File: config.mk
export PLATFORM = asap7
export DESIGN_NAME = alu_result_writeback
export DESIGN_NICKNAME = d
export VERILOG_FILES = /design/src/rtl/alu_result_writeback_pkg.sv /design/src/rtl/alu_result_writeback_result_flag_gen.sv /design/src/rtl/alu_result_writeback.sv
export SDC_FILE = /design/constraint.sdc
export NUM_CORES = 1
export LEC_CHECK = 0
export ABC_AREA = 1
export BUFFER_PORTS_ARGS = -buffer_cell BUFx2_ASAP7_75t_R
export CAP_MARGIN = 10
export CORE_MARGIN = 1.5
export CORE_UTILIZATION = 58
export CORNER = BC
export DETAILED_ROUTE_END_ITERATION = 12
export GPL_TIMING_DRIVEN = 0
export PLACE_DENSITY = 0.88
export REMOVE_ABC_BUFFERS = 1
export SETUP_SLACK_MARGIN = 40.0
export SLEW_MARGIN = 40
export SYNTH_ARGS = -nofsm -noshare
export SYNTH_HDL_FRONTEND = slang
export SYNTH_SLANG_ARGS = --single-unit
File: constraint.sdc
# times in ps, capacitances in fF
create_clock -name clk -period 300 [get_ports clk]
set_input_delay 0 -clock clk [delete_from_list [all_inputs] [get_ports clk]]
set_output_delay 0 -clock clk [all_outputs]
set_load 3 [all_outputs]
File: src/rtl/alu_result_writeback_pkg.sv
// Shared definitions for the ALU result writeback stage: op codes, write
// targets and the writeback state encoding.
package alu_result_writeback_pkg;

  localparam logic [1:0] ALU_ADD = 2'b00;
  localparam logic [1:0] ALU_SUB = 2'b01;
  localparam logic [1:0] ALU_MUL = 2'b10;
  localparam logic [1:0] ALU_DIV = 2'b11;

  localparam logic WB_LO = 1'b0;
  localparam logic WB_HI = 1'b1;

  typedef enum logic [1:0] {
    ST_IDLE  = 2'b00,
    ST_WR_LO = 2'b01,
    ST_WR_HI = 2'b10
  } wb_state_e;

endpackage

File: src/rtl/alu_result_writeback_result_flag_gen.sv
// Condition flags for one ALU result. Mul/div judge the full 64-bit product,
// add/sub judge only the low half.
module result_flag_gen
  import alu_result_writeback_pkg::*;
#(
  parameter int WIDTH = 32
) (
  input  logic [WIDTH-1:0] hi,
  input  logic [WIDTH-1:0] lo,
  input  logic [1:0]       op,
  input  logic [WIDTH-1:0] b,
  output logic             z,
  output logic             n,
  output logic             dz
);

  always_comb begin
    // NOTE: every output gets a value on every path, so no latch is inferred.
    z  = 1'b0;
    n  = 1'b0;
    dz = (op == ALU_DIV) && (b == '0);
    if (op == ALU_MUL || op == ALU_DIV) begin
      z = ({hi, lo} == '0);
      n = hi[WIDTH-1];
    end else begin
      z = (lo == '0);
      n = lo[WIDTH-1];
    end
  end

endmodule

File: src/rtl/alu_result_writeback.sv
// Captures one ALU result into the Z register pair, registers its flags and
// drives it to the write port as one or two valid/ready beats.
module alu_result_writeback
  import alu_result_writeback_pkg::*;
#(
  parameter int WIDTH        = 32,
  parameter bit HI_ON_ADDSUB = 1'b0
) (
  input  logic             clk,
  input  logic             rst_n,
  input  logic             res_valid,
  output logic             res_ready,
  input  logic [WIDTH-1:0] res_hi,
  input  logic [WIDTH-1:0] res_lo,
  input  logic [1:0]       res_op,
  input  logic [WIDTH-1:0] res_b,
  output logic             wb_valid,
  input  logic             wb_ready,
  output logic             wb_sel,
  output logic [WIDTH-1:0] wb_data,
  output logic             flag_z,
  output logic             flag_n,
  output logic             flag_dz
);

  wb_state_e        state_q, state_d;
  logic [WIDTH-1:0] z_hi_q, z_hi_d;
  logic [WIDTH-1:0] z_lo_q, z_lo_d;
  logic [1:0]       op_q, op_d;
  logic             wb_valid_q, wb_valid_d;
  logic             wb_sel_q, wb_sel_d;
  logic [WIDTH-1:0] wb_data_q, wb_data_d;
  logic             flag_z_q, flag_z_d;
  logic             flag_n_q, flag_n_d;
  logic             flag_dz_q, flag_dz_d;
  logic             gen_z, gen_n, gen_dz;

  result_flag_gen #(.WIDTH(WIDTH)) u_flag_gen (
    .hi (res_hi),
    .lo (res_lo),
    .op (res_op),
    .b  (res_b),
    .z  (gen_z),
    .n  (gen_n),
    .dz (gen_dz)
  );

  assign res_ready = (state_q == ST_IDLE);

  always_comb begin
    state_d    = state_q;
    z_hi_d     = z_hi_q;
    z_lo_d     = z_lo_q;
    op_d       = op_q;
    wb_valid_d = wb_valid_q;
    wb_sel_d   = wb_sel_q;
    wb_data_d  = wb_data_q;
    flag_z_d   = flag_z_q;
    flag_n_d   = flag_n_q;
    flag_dz_d  = flag_dz_q;

    case (state_q)
      ST_IDLE: begin
        if (res_valid) begin
          z_hi_d    = res_hi;
          z_lo_d    = res_lo;
          op_d      = res_op;
          flag_z_d  = gen_z;
          flag_n_d  = gen_n;
          flag_dz_d = gen_dz;
          // A divide by zero is recorded in the flags but never written back.
          if (!gen_dz) begin
            state_d    = ST_WR_LO;
            wb_valid_d = 1'b1;
            wb_sel_d   = WB_LO;
            wb_data_d  = res_lo;
          end
        end
      end
      ST_WR_LO: begin
        if (wb_ready) begin
          if (op_q == ALU_MUL || op_q == ALU_DIV || HI_ON_ADDSUB) begin
            state_d   = ST_WR_HI;
            wb_sel_d  = WB_HI;
            wb_data_d = z_hi_q;
          end else begin
            state_d    = ST_IDLE;
            wb_valid_d = 1'b0;
          end
        end
      end
      ST_WR_HI: begin
        if (wb_ready) begin
          state_d    = ST_IDLE;
          wb_valid_d = 1'b0;
        end
      end
      default: begin
        state_d    = ST_IDLE;
        wb_valid_d = 1'b0;
      end
    endcase
  end

  // NOTE: sequential state uses non-blocking assignments so every flop samples
  // the pre-edge values, independent of process ordering.
  always_ff @(posedge clk or negedge rst_n) begin
    if (!rst_n) begin
      state_q    <= ST_IDLE;
      z_hi_q     <= '0;
      z_lo_q     <= '0;
      op_q       <= ALU_ADD;
      wb_valid_q <= 1'b0;
      wb_sel_q   <= WB_LO;
      wb_data_q  <= '0;
      flag_z_q   <= 1'b0;
      flag_n_q   <= 1'b0;
      flag_dz_q  <= 1'b0;
    end else begin
      state_q    <= state_d;
      z_hi_q     <= z_hi_d;
      z_lo_q     <= z_lo_d;
      op_q       <= op_d;
      wb_valid_q <= wb_valid_d;
      wb_sel_q   <= wb_sel_d;
      wb_data_q  <= wb_data_d;
      flag_z_q   <= flag_z_d;
      flag_n_q   <= flag_n_d;
      flag_dz_q  <= flag_dz_d;
    end
  end

  assign wb_valid = wb_valid_q;
  assign wb_sel   = wb_sel_q;
  assign wb_data  = wb_data_q;
  assign flag_z   = flag_z_q;
  assign flag_n   = flag_n_q;
  assign flag_dz  = flag_dz_q;

endmodule
Yosys cells after proc, flatten, opt, wreduce, memory -nomap -nowiden
Cells that the tools add are included.
Storage, ports and cells
  logic and storage cells: 57
  output and inout bits: 38
  register bits: 73
Operators by class
  muxes and demuxes: 24
  equal/unequal tests: 12
  reductions and logical operators: 12
Operators by type and width (number)
  32-bit two-way mux: 4
  32-bit zero test: 2
  64-bit zero test: 1
  32-bit case mux with 2 select lines: 1
  2-bit != test (second input constant): 6
  1-bit two-way mux: 11
  2-bit == test (second input constant): 5
  2-bit two-way mux: 5
  5-bit AND reduction: 2
  2-bit case mux with 3 select lines: 1
  4-bit AND reduction: 1
  1-bit case mux with 3 select lines: 1
  2-bit by 1-bit == test with 1-bit output (second input constant): 1
  2-bit zero test: 1
  1-bit logical OR: 2
  1-bit case mux with 2 select lines: 1
  2-bit AND reduction: 1
  2-bit nonzero test: 1
  1-bit logical AND: 1

Logic depth before layout (Yosys ltp)
Gate-level depths: netlist of run 1.
  word-level depth: 5
  depth in mapped cells: 9
  mapped depth without buffers: 8

Hierarchy
From an unflattened synthesis of run 1, not the netlist that was laid out.
Second synthesis, totals
  cells, all modules: 537
  area, all modules: 67.666 µm²
By module, submodules not included
  alu_result_writeback: area each 59.909 µm², instances 1, cells an instance 452, seq. area each 27.294 µm²
  result_flag_gen: area each 7.757 µm², instances 1, cells an instance 85, seq. area each 0.000 µm²

Worst setup path before layout of run 1
OpenSTA, ideal clock, no wires.
  path type: flip-flop to flip-flop
  start point: reg state_q[1]
  end point: reg wb_data_q[27] (netlist: wb_data[27])
  data arrival time: 176.0 ps
  setup slack: 108.9 ps
  path buffers: 1
  stages on the path, launching flop included: 9
  library setup time: 15.0 ps
  path through: DFFASRHQNx1 INVx2 NOR2x2 AND3x4 INVx3 NAND2x2 BUFx12f NAND2x2 NAND2x2
Between the ends
  longest elaborated chain between the ends: 3
Ends and longest elaborated chain
  start: declaration: RTL line alu_result_writeback.sv:26  | wb_state_e state_q, state_d;
  start signal: assignment: RTL line alu_result_writeback.sv:120  | state_q <= state_d;
  2-bit by 1-bit == test with 1-bit output or 2-bit zero test (tied branches)
  2-bit != test (no line) or 2-bit nonzero test (tied branches)
  5-bit AND reduction (no line)
  end signal: assignment: RTL line alu_result_writeback.sv:126  | wb_data_q <= wb_data_d;
  end: declaration: RTL line alu_result_writeback.sv:32  | logic [WIDTH-1:0] wb_data_q, wb_data_d;
Parallel ways exist; a longest one is shown, timed or not.
A chain may end at the register's enable or synchronous reset.

Final worst setup path of run 1
  start point: reg state_q[1]
  end point: reg wb_data_q[13] (netlist: wb_data[13])
Same word-level chain as after synthesis.

==> impl_metrics.yaml, run 1 <==
setup_path:
  start_kind: "flop"
  cpLargestDelayFamily: "simple AND/OR/NAND/NOR gates"
  crit_fanout: 34
  slowest_stage: "DFFASRHQNx1"
  slowest_delay_ps: 50
  criticalPathCategory: "reg2reg"
  crit_path_end_kind: "flop"
  path_buf_inv: 4
  worstPathArrival_ps: 304
  cp_cell_sequence: "INVx2 -> NOR2x2 -> AND3x4 -> INVx5 -> NAND2x2 -> BUFx16f -> BUFx16f -> NAND2x2 -> NAND2x1"
  startpoint: "state_q[1]$_DFFE_PN0P_"
  required_ps: 335
  rr_startpoint: "state_q[1]$_DFFE_PN0P_"
clocking:
  worstSkewPairLatency_ps: 49
  cts_root_buf: "BUFx2"
  h-tree-depth: 3
  clkSinkCount: 72
  cts_tree: "done"
  cts_buffer_depth: 2
  cts_made_buffers: 9
  clkSlewWorstSetupHoldPaths_ps: 34
power:
  peakVddDrop_v: 0.02055
  leakagePower_uw: 0.05175
  power.density_mw_per_mm2: 26050
detailed_routing:
  vias: 6408
  viasPerCell: 6.717
  drtAntennaViolNets: 0
  dr.pass1.iters: 4
  drc: 0
  wl_per_cell_um: 2.373
  wl_mm: 2.264
  drt_iter0_markers: 119
layout:
  stdcell_count: 954
  antenna_cells: 0
  fin_nets: 975
  seqCellArea_um2: 27.29
  multi_input_area_um2: 32.81
  fin_util_pct: 90.55
  area_growth_pct: 51.71
  mostFrequentLayoutCell: "BUFx2"
  drive_gt1_share_pct: 52.05
  final_cell_mix: "BUFx2 (355), NOR2x1 (75), DFFASRHQNx1 (72), TIEHIx1 (72), AO21x1 (51)"
  fill_cells: 294
  post-route-cell-area_um2: 97.83
placed_design:
  placed_area_um2: 79.50
  placedCellCount: 718
  dp_slack_ps: -41.24
  place_congestion: 0.5242
  hpwl_mm: 1.085
  port_buffers: 139
logic_synthesis:
  avgSynthCellArea_um2: 0.1443
  ys_seq_elements: 72
  ys_types: 26
  synth_comb_area_leader: "simple AND/OR/NAND/NOR gates"
  yosys.area_share.simple_pct: 38.96
  netlist_instances: 447
  seq_area_frac_synth_pct: 42.32
  syn-cell-area_um2: 64.49
  yosys_warnings: 1
  synth_compound_area_share_pct: 11.24
  synth-xor-area-share_pct: 0
  synthAdderAreaFrac_pct: 0.2035
timing:
  setup_tns_ps: 0
  fin_crit_sh_pct: 89.68
  tightest_slew_ps: 140.4
  setup_viol: 0
  finClkSkew_ps: 4.612
  min_period_ps: 269.1
  finalHoldViolations: 0
  maxClockFrequency_mhz: 3717
  drv_slew: 0
  worst_slack_ps: 30.95
  slew_headroom_pct: 56.13
  rsz0062_at_grt: "false"
min_path:
  worstHoldPathType: "in2reg"
  min_from: "res_lo[17]"
grt:
  grt_remaining_overflow: 0
  gr-usage-all-layers_pct: 12.39
  grt_pass1_wl_mm: 2.853
  grt_pass1_vias: 5663
  grt_max_degree: 73
floorplanning:
  start_util_pct: 59.69
  dieWidth_um: 13.54
  core_area_um2: 108.0
  die_h_um: 13.54
  io_pins: 140
  rows: 38
  die-area_um2: 183.4
job:
  drv_cap: 0
run_status:
  status: "completed"
-- tightest hold or removal path, delay by kind of cell --
kind	cells	cell delay, ps
AOI/OAI and AO/OA	1	17
and+or+nand+nor	2	14
buffers and inverters	3	37
-- power by group --
part / switching, uW / internal [uW] / leakage (uW)
Sequential: 118 / 609 / 0.00823
Clock: 144 / 104 / 0.00118
Combinational: 876 / 698 / 0.0423
Total: 1140 / 1410 / 0.0517
-- metal layers --
| layer | up-vias | wire (um) | GRT usage [%] |
|---|---|---|---|
| M7 | - | 8 | 0 |
| M6 | 6 | 3 | 0 |
| M5 | 9 | 147 | 5.144 |
| M4 | 128 | 310 | 3.913 |
| M3 | 729 | 1201 | 28.28 |
| M2 | 3330 | 592 | 22.71 |
| M1 | 2206 | - | - |
-- registers in the layout (all words and copies together) (netlist names) --
signal / flops
wb_valid: 1
flag_z: 1
state_q: 2
wb_sel: 1
flag_dz: 1
op_q: 1
flag_n: 1
z_hi_q: 32
wb_data: 32
-- through the flow --
stage | hold WS, ps | power (uW)
final | 1.756 | 2549
after global routing | 0.6082 | 2602
after CTS | -20.69 | 2432
after detailed placement | 10.94 | 2037
after global placement | 10.42 | 2031
after floorplan | -16.90 | 1787
-- cells in the mapped netlist --
| master | count | area, um^2 |
|---|---|---|
| DFFASRHQNx1 | 72 | 27.29 |
| BUFx3 | 3 | 0.2624 |
| TIEHIx1 | 1 | 0.04374 |
| OA22x2 | 1 | 0.1458 |
| INVx3 | 1 | 0.07290 |
| INVx2 | 2 | 0.1166 |
| OR2x2 | 1 | 0.08748 |
| NAND2x2 | 41 | 5.978 |
| BUFx2 | 15 | 1.094 |
| OR4x1 | 16 | 1.633 |
| MAJx2 | 1 | 0.1312 |
| INVx1 | 43 | 1.881 |
| AND3x1 | 3 | 0.2624 |
| AND2x2 | 5 | 0.4374 |
| OAI21x1 | 5 | 0.5832 |
| BUFx12f | 3 | 0.7873 |
| OA21x2 | 19 | 1.939 |
| AND3x4 | 1 | 0.2041 |
| AO21x1 | 51 | 4.461 |
| NOR2x2 | 1 | 0.1458 |
| NAND2x1 | 49 | 4.287 |
| AOI21x1 | 1 | 0.1166 |
| NOR2x1 | 74 | 6.474 |
| NOR3x1 | 1 | 0.1604 |
| BUFx6f | 3 | 0.4374 |
| NAND3x1 | 34 | 5.453 |
-- final cells by class --
cell class | count | area share [%]
clock buffer | 13 | 1.341
clock inverter | 3 | 0.2832
inverter | 46 | 2.146
multi-input combinational | 306 | 33.53
sequential | 72 | 27.90
tap | 76 | 2.265
tie | 72 | 3.219
timing repair buffer | 366 | 29.31
-- final timing paths --
kind,to,slack (ps),depth (start not counted)
min in group asynchronous,wb_data[17]$_DFFE_PN0P_,7,7
worst min-delay path,wb_data[17]$_DFFE_PN0P_,2,6
worst max-delay path,wb_data[13]$_DFFE_PN0P_,31,9
worst min register to register,wb_valid$_DFFE_PN0P_,40,1
worst max register to register,wb_data[13]$_DFFE_PN0P_,31,9
max in group asynchronous,wb_data[29]$_DFFE_PN0P_,228,8
-- cell families after synthesis --
| kind of cell | after synthesis |
|---|---|
| flops | 72 |
| other cells | 1 |
| simple gates | 226 |
| buf+inv | 70 |
| compound gates | 77 |
| fa+ha+maj | 1 |
-- repair_timing --
action                     CTS  global route
setup buffers                6             2
pin swaps                    1             0
cloned                       2             0
resized for setup            2             0
hold buffers               150            58
setup endpoints to repair   32            19
hold endpoints to repair   143            79
Power figures use the tool's default switching activity.
==> run 2: changes to the inputs <==
BUFFER_PORTS_ARGS = -buffer_cell BUFx3_ASAP7_75t_R   (was -buffer_cell BUFx2_ASAP7_75t_R)
MAX_ROUTING_LAYER = M5   (was default)
==> impl_metrics.yaml, run 2 (synthesized netlist as in run 1, its figures left out) <==
floorplanning:
  core_area_um2: 108.0
  dieWidth_um: 13.54
  rows: 38
  die_h_um: 13.54
  die-area_um2: 183.4
  io_pins: 140
  start_util_pct: 59.69
timing:
  tightest_slew_ps: 148.6
  setup_tns_ps: 0
  finClkSkew_ps: 5.746
  drv_slew: 0
  min_period_ps: 259.4
  fin_hold_ws_ps: 0.05766
  fin_crit_sh_pct: 86.45
  finalHoldViolations: 0
  worst_slack_ps: 40.64
  rsz0062_at_grt: "false"
  maxClockFrequency_mhz: 3856
  setup_viol: 0
  slew_headroom_pct: 53.56
setup_path:
  criticalPathCategory: "reg2reg"
  worstPathArrival_ps: 296
  crit_path_end_kind: "flop"
  required_ps: 337
  slowest_delay_ps: 54
  crit_fanout: 37
  slowest_stage: "DFFASRHQNx1"
  start_kind: "flop"
  regToRegSetupSlack_ps: 41
  cp_cell_sequence: "AND3x4 -> BUFx16f -> OAI21x1 -> BUFx6f -> BUFx6f -> NAND2x2 -> BUFx12f -> BUFx12f -> NAND2x2 -> NAND2x1"
placed_design:
  port_buffers: 139
  dp_slack_ps: -45.79
  hpwl_mm: 1.112
  place_congestion: 0.5731
  placed_area_um2: 81.40
  placedCellCount: 718
layout:
  mostFrequentLayoutCell: "BUFx2"
  final_cell_mix: "BUFx2 (218), BUFx3 (153), NOR2x1 (75), DFFASRHQNx1 (72), TIEHIx1 (72)"
  stdcell_count: 958
  area_growth_pct: 53.99
  fill_cells: 279
  multi_input_area_um2: 32.81
  fin_nets: 980
  drive_gt1_share_pct: 52.27
  post-route-cell-area_um2: 99.30
  seqCellArea_um2: 27.29
  antenna_cells: 0
detailed_routing:
  vias: 6483
  dr.pass1.iters: 4
  drt_iter0_markers: 205
  viasPerCell: 6.767
  drc: 0
  wl_per_cell_um: 2.549
  drtAntennaViolNets: 0
  wl_mm: 2.442
power:
  p_comb_share_pct: 63.6
  pwr-share-clk_pct: 7.9
  sw_frac_of_total_pct: 45.32
  power.internal_uw: 1414
  p_sw_uw: 1172
  seq_power_share_pct: 28.5
  leakagePower_uw: 0.05433
  peakVddDrop_v: 0.01435
  power.density_mw_per_mm2: 26040
clocking:
  cts_root_buf: "BUFx2"
  clkSinkCount: 72
  cts_tree: "done"
  cts_buffer_depth: 2
  clkSlewWorstSetupHoldPaths_ps: 35
  worstSkewPairLatency_ps: 51
  cts_made_buffers: 9
  h-tree-depth: 3
job:
  drv_cap: 0
grt:
  grt_pass1_vias: 5737
  gr-usage-all-layers_pct: 16.98
  grt_max_degree: 73
  grt_pass1_wl_mm: 2.989
  grt_remaining_overflow: 0
min_path:
  worstHoldPathType: "in2reg"
run_status:
  status: "completed"
## run 2: cell count changes in the layout (fill, tap and decap cells not counted), moves of 2 or more
cell     change
BUFx12f      +2
BUFx16f      -4
BUFx2      -137
BUFx3      +143
BUFx8        -2
INVx3        +2
INVx5        -2
## run 2: path summary, 6_finish.rpt
check	from	end	depth (start not counted)
max in group asynchronous	rst_n	z_hi_q[2]$_DFFE_PN0P_	5
min	res_lo[3]	wb_data[3]$_DFFE_PN0P_	6
min in group asynchronous	rst_n	wb_data[18]$_DFFE_PN0P_	5
max	state_q[0]$_DFFE_PN0P_	wb_data[14]$_DFFE_PN0P_	10
max reg2reg	state_q[0]$_DFFE_PN0P_	wb_data[14]$_DFFE_PN0P_	10
min reg2reg	wb_valid$_DFFE_PN0P_	wb_valid$_DFFE_PN0P_	1
## run 2: critical path: cells and delay by family (launching register included)
kind | cells | cell delay (ps)
AOI/OAI and AO/OA | 1 | 22
and+or+nand+nor | 4 | 61
DFF | 1 | 54
buffers and inverters | 5 | 91
## run 2: what timing repair did
| item | 4_1_cts | 5_1_grt |
|---|---|---|
| gates cloned | 2 | 0 |
| hold endpoints to repair | 143 | 115 |
| gates resized for setup | 3 | 0 |
| hold buffers | 150 | 58 |
| endpoints found under the setup margin | 32 | 21 |
| setup buffers | 8 | 7 |
| pin swaps | 2 | 0 |
## run 2: layout make-up
class / count / area share (%)
multi-input cells: 306 / 33.03
clock inverters: 5 / 0.4111
well taps: 76 / 2.232
repair buffers: 371 / 30.80
clock buffers: 10 / 0.7341
tie cells: 72 / 3.171
flip-flops and latches: 72 / 27.48
inverters: 46 / 2.129
## run 2: stage by stage
stage / total power, uW / util, %
after floorplan: 1787 / -
after global placement: 2080 / 73.48
after detailed placement: 2081 / 75.34
after CTS: 2434 / 87.44
after global routing: 2631 / 91.92
final: 2586 / 91.92
## run 2: layer usage
layer | part of all wire, % | wire [um] | track usage (%) | vias to the layer above
M5 | 6.8 | 167 | 4.717 | 0
M4 | 14 | 332 | 3.695 | 142
M1 | - | - | - | 2215
M2 | 26 | 637 | 24.74 | 3338
M6 | 0 | 0 | - | 0
M7 | 0 | 0 | - | -
M3 | 53 | 1304 | 29.80 | 788
## run 2: power groups by stage
stage          clock [uW]  sequential, uW  combinational [uW]
2_1_floorplan           0             719                1070
3_3_place_gp            0             727                1350
3_5_place_dp            0             732                1350
4_1_cts               189             718                1530
5_1_grt               208             740                1680
6_report              204             736                1650
==> run 3: changes to the inputs <==
--- a/config.mk
+++ b/config.mk
@@ -9,4 +9,5 @@
 export BUFFER_PORTS_ARGS = -buffer_cell BUFx3_ASAP7_75t_R
 export CAP_MARGIN = 10
+export CORE_ASPECT_RATIO = 0.9
 export CORE_MARGIN = 1.5
 export CORE_UTILIZATION = 58
@@ -15,5 +16,5 @@
 export GPL_TIMING_DRIVEN = 0
 export MAX_ROUTING_LAYER = M5
-export PLACE_DENSITY = 0.88
+export PLACE_DENSITY = 0.91
 export REMOVE_ABC_BUFFERS = 1
 export SETUP_SLACK_MARGIN = 40.0
==> constraint.sdc (replaced) <==
# times in ps, capacitances in fF
create_clock -name clk -period 300 [get_ports clk]
set_input_delay 30 -clock clk [delete_from_list [all_inputs] [get_ports clk]]
set_output_delay 30 -clock clk [all_outputs]
set_load 3 [all_outputs]
==> impl_metrics.yaml, run 3 (synthesized netlist as in run 1, its figures left out) <==
layout:
  fin_nets: 809
  antenna_cells: 0
  stdcell_count: 784
  area_growth_pct: 35.79
  drive_gt1_share_pct: 40.87
  final_cell_mix: "BUFx3 (152), NOR2x1 (75), DFFASRHQNx1 (72), TIEHIx1 (72), AO21x1 (51)"
  post-route-cell-area_um2: 87.57
  mostFrequentLayoutCell: "BUFx3"
setup_path:
  rr_startpoint: "state_q[0]$_DFFE_PN0P_"
  timing.rr.end: "wb_data[16]$_DFFE_PN0P_"
  cpLargestDelayFamily: "buffers and inverters"
  criticalPathCategory: "reg2reg"
  start_kind: "flop"
  crit_fanout: 34
  required_ps: 334
  slowest_stage: "DFFASRHQNx1"
  worstPathArrival_ps: 275
  reg2reg_depth: 10
  slowest_delay_ps: 51
  cp_cell_sequence: "BUFx3 -> BUFx3 -> NOR2x2 -> AND3x4 -> INVx6 -> NAND2x2 -> BUFx16f -> BUFx16f -> NAND2x2 -> NAND2x1"
  path_buf_inv: 5
  regToRegSetupSlack_ps: 59
  crit_path_end_kind: "flop"
job:
  drv_cap: 0
run_status:
  status: "completed"
detailed_routing:
  dr.pass1.iters: 4
  vias: 4933
  dr_wl_m3_um: 765
  viasPerCell: 6.292
  drt_iter0_markers: 91
  drc: 0
  wl_per_cell_um: 1.963
  wl_m2_um: 476
  wl_m4_um: 188
  wl_mm: 1.539
  drtAntennaViolNets: 0
placed_design:
  place_congestion: 0.5810
  hpwl_mm: 1.129
  placed_area_um2: 81.34
  dp_slack_ps: -44.22
  port_buffers: 139
  placedCellCount: 714
grt:
  gr-usage-all-layers_pct: 13.30
  grt_pass1_wl_mm: 2.355
  grt_remaining_overflow: 0
  grt_max_degree: 73
  grt_pass1_vias: 4850
floorplanning:
  die-area_um2: 183.5
  io_pins: 140
  core_area_um2: 107.6
  rows: 36
  die_h_um: 13.00
  dieWidth_um: 14.11
  start_util_pct: 59.93
timing:
  finalHoldViolations: 0
  setup_viol: 0
  rsz0062_at_grt: "false"
  fin_hold_ws_ps: 1.332
  worst_slack_ps: 59.22
  drv_slew: 0
  fin_crit_sh_pct: 80.26
  min_period_ps: 240.8
  tightest_slew_ps: 132.6
  slew_headroom_pct: 58.56
  finClkSkew_ps: 3.382
  maxClockFrequency_mhz: 4153
clocking:
  worstSkewPairLatency_ps: 47
  clkSlewWorstSetupHoldPaths_ps: 19
  h-tree-depth: 3
  cts_root_buf: "BUFx4"
  clkSinkCount: 72
  cts_made_buffers: 9
  cts_buffer_depth: 2
  cts_tree: "done"
min_path:
  worstHoldPathType: "in2reg"
  min_from: "res_valid"
  whs_endpoint: "flag_z$_DFFE_PN0P_"
  whs_path_depth: 3
power:
  peakVddDrop_v: 0.01374
  leakagePower_uw: 0.04762
  power.density_mw_per_mm2: 27140
  power_uw: 2377
## run 3: cell types whose count changed in the layout (fill, tap and decap cells not counted), sizes merged
cell and delta:
INV +1, BUF -171
## run 3: worst max path at each step
stage,startpoint,end,slack [ps],depth (start not counted)
floorplan,state_q[1]$_DFFE_PN0P_,wb_data[0]$_DFFE_PN0P_,-391,5
global placement,state_q[1]$_DFFE_PN0P_,wb_data[0]$_DFFE_PN0P_,-502,5
detailed placement,state_q[1]$_DFFE_PN0P_,wb_data[14]$_DFFE_PN0P_,-44,9
CTS,state_q[0]$_DFFE_PN0P_,wb_data[10]$_DFFE_PN0P_,43,9
global route,state_q[0]$_DFFE_PN0P_,wb_data[16]$_DFFE_PN0P_,54,10
finish,state_q[0]$_DFFE_PN0P_,wb_data[16]$_DFFE_PN0P_,59,10
## run 3: cell type report
class	count	area, um^2
repair buffers	200	18.59
tie cells	72	3.149
well taps	72	2.100
clock inverters	6	0.5249
inverters	46	2.114
fillers	455	20.03
flip-flops and latches	72	27.29
clock buffers	10	0.9914
multi-input cells	306	32.81
## run 3: where the power goes
group	switching (uW)	internal, uW	total [uW]
registers	105	611	716
logic	786	644	1430
clock network	142	88.8	230
## run 3: per-layer routing
layer,vias to the layer above,share of wire (%),GRT usage [%]
M1,1874,-,-
M2,2553,31,20.69
M3,409,50,21.30
M4,97,12,3.107
M5,0,7.0,4.797
M6,0,0,-
M7,-,0,-
## run 3: tightest hold or removal path, stage by stage
cell and delay (ps):
BUFx3 12, AO21x1 15, OAI21x1 5
## run 3: what timing repair did
| item | CTS | global route |
|---|---|---|
| gates cloned | 2 | 0 |
| endpoints found under the setup margin | 32 | 15 |
| resized for setup | 3 | 0 |
| hold endpoints to repair | 34 | 10 |
| pin swaps | 2 | 1 |
| hold buffers | 35 | 2 |
| setup buffers | 8 | 5 |
## run 3: metrics by stage
stage	setup TNS, ps	utilization (%)
after detailed placement	-770.2	75.60
final	0	81.38
after CTS	0	80.24
after floorplan	-13457	-
after global routing	0	81.38
after global placement	-17825	73.67
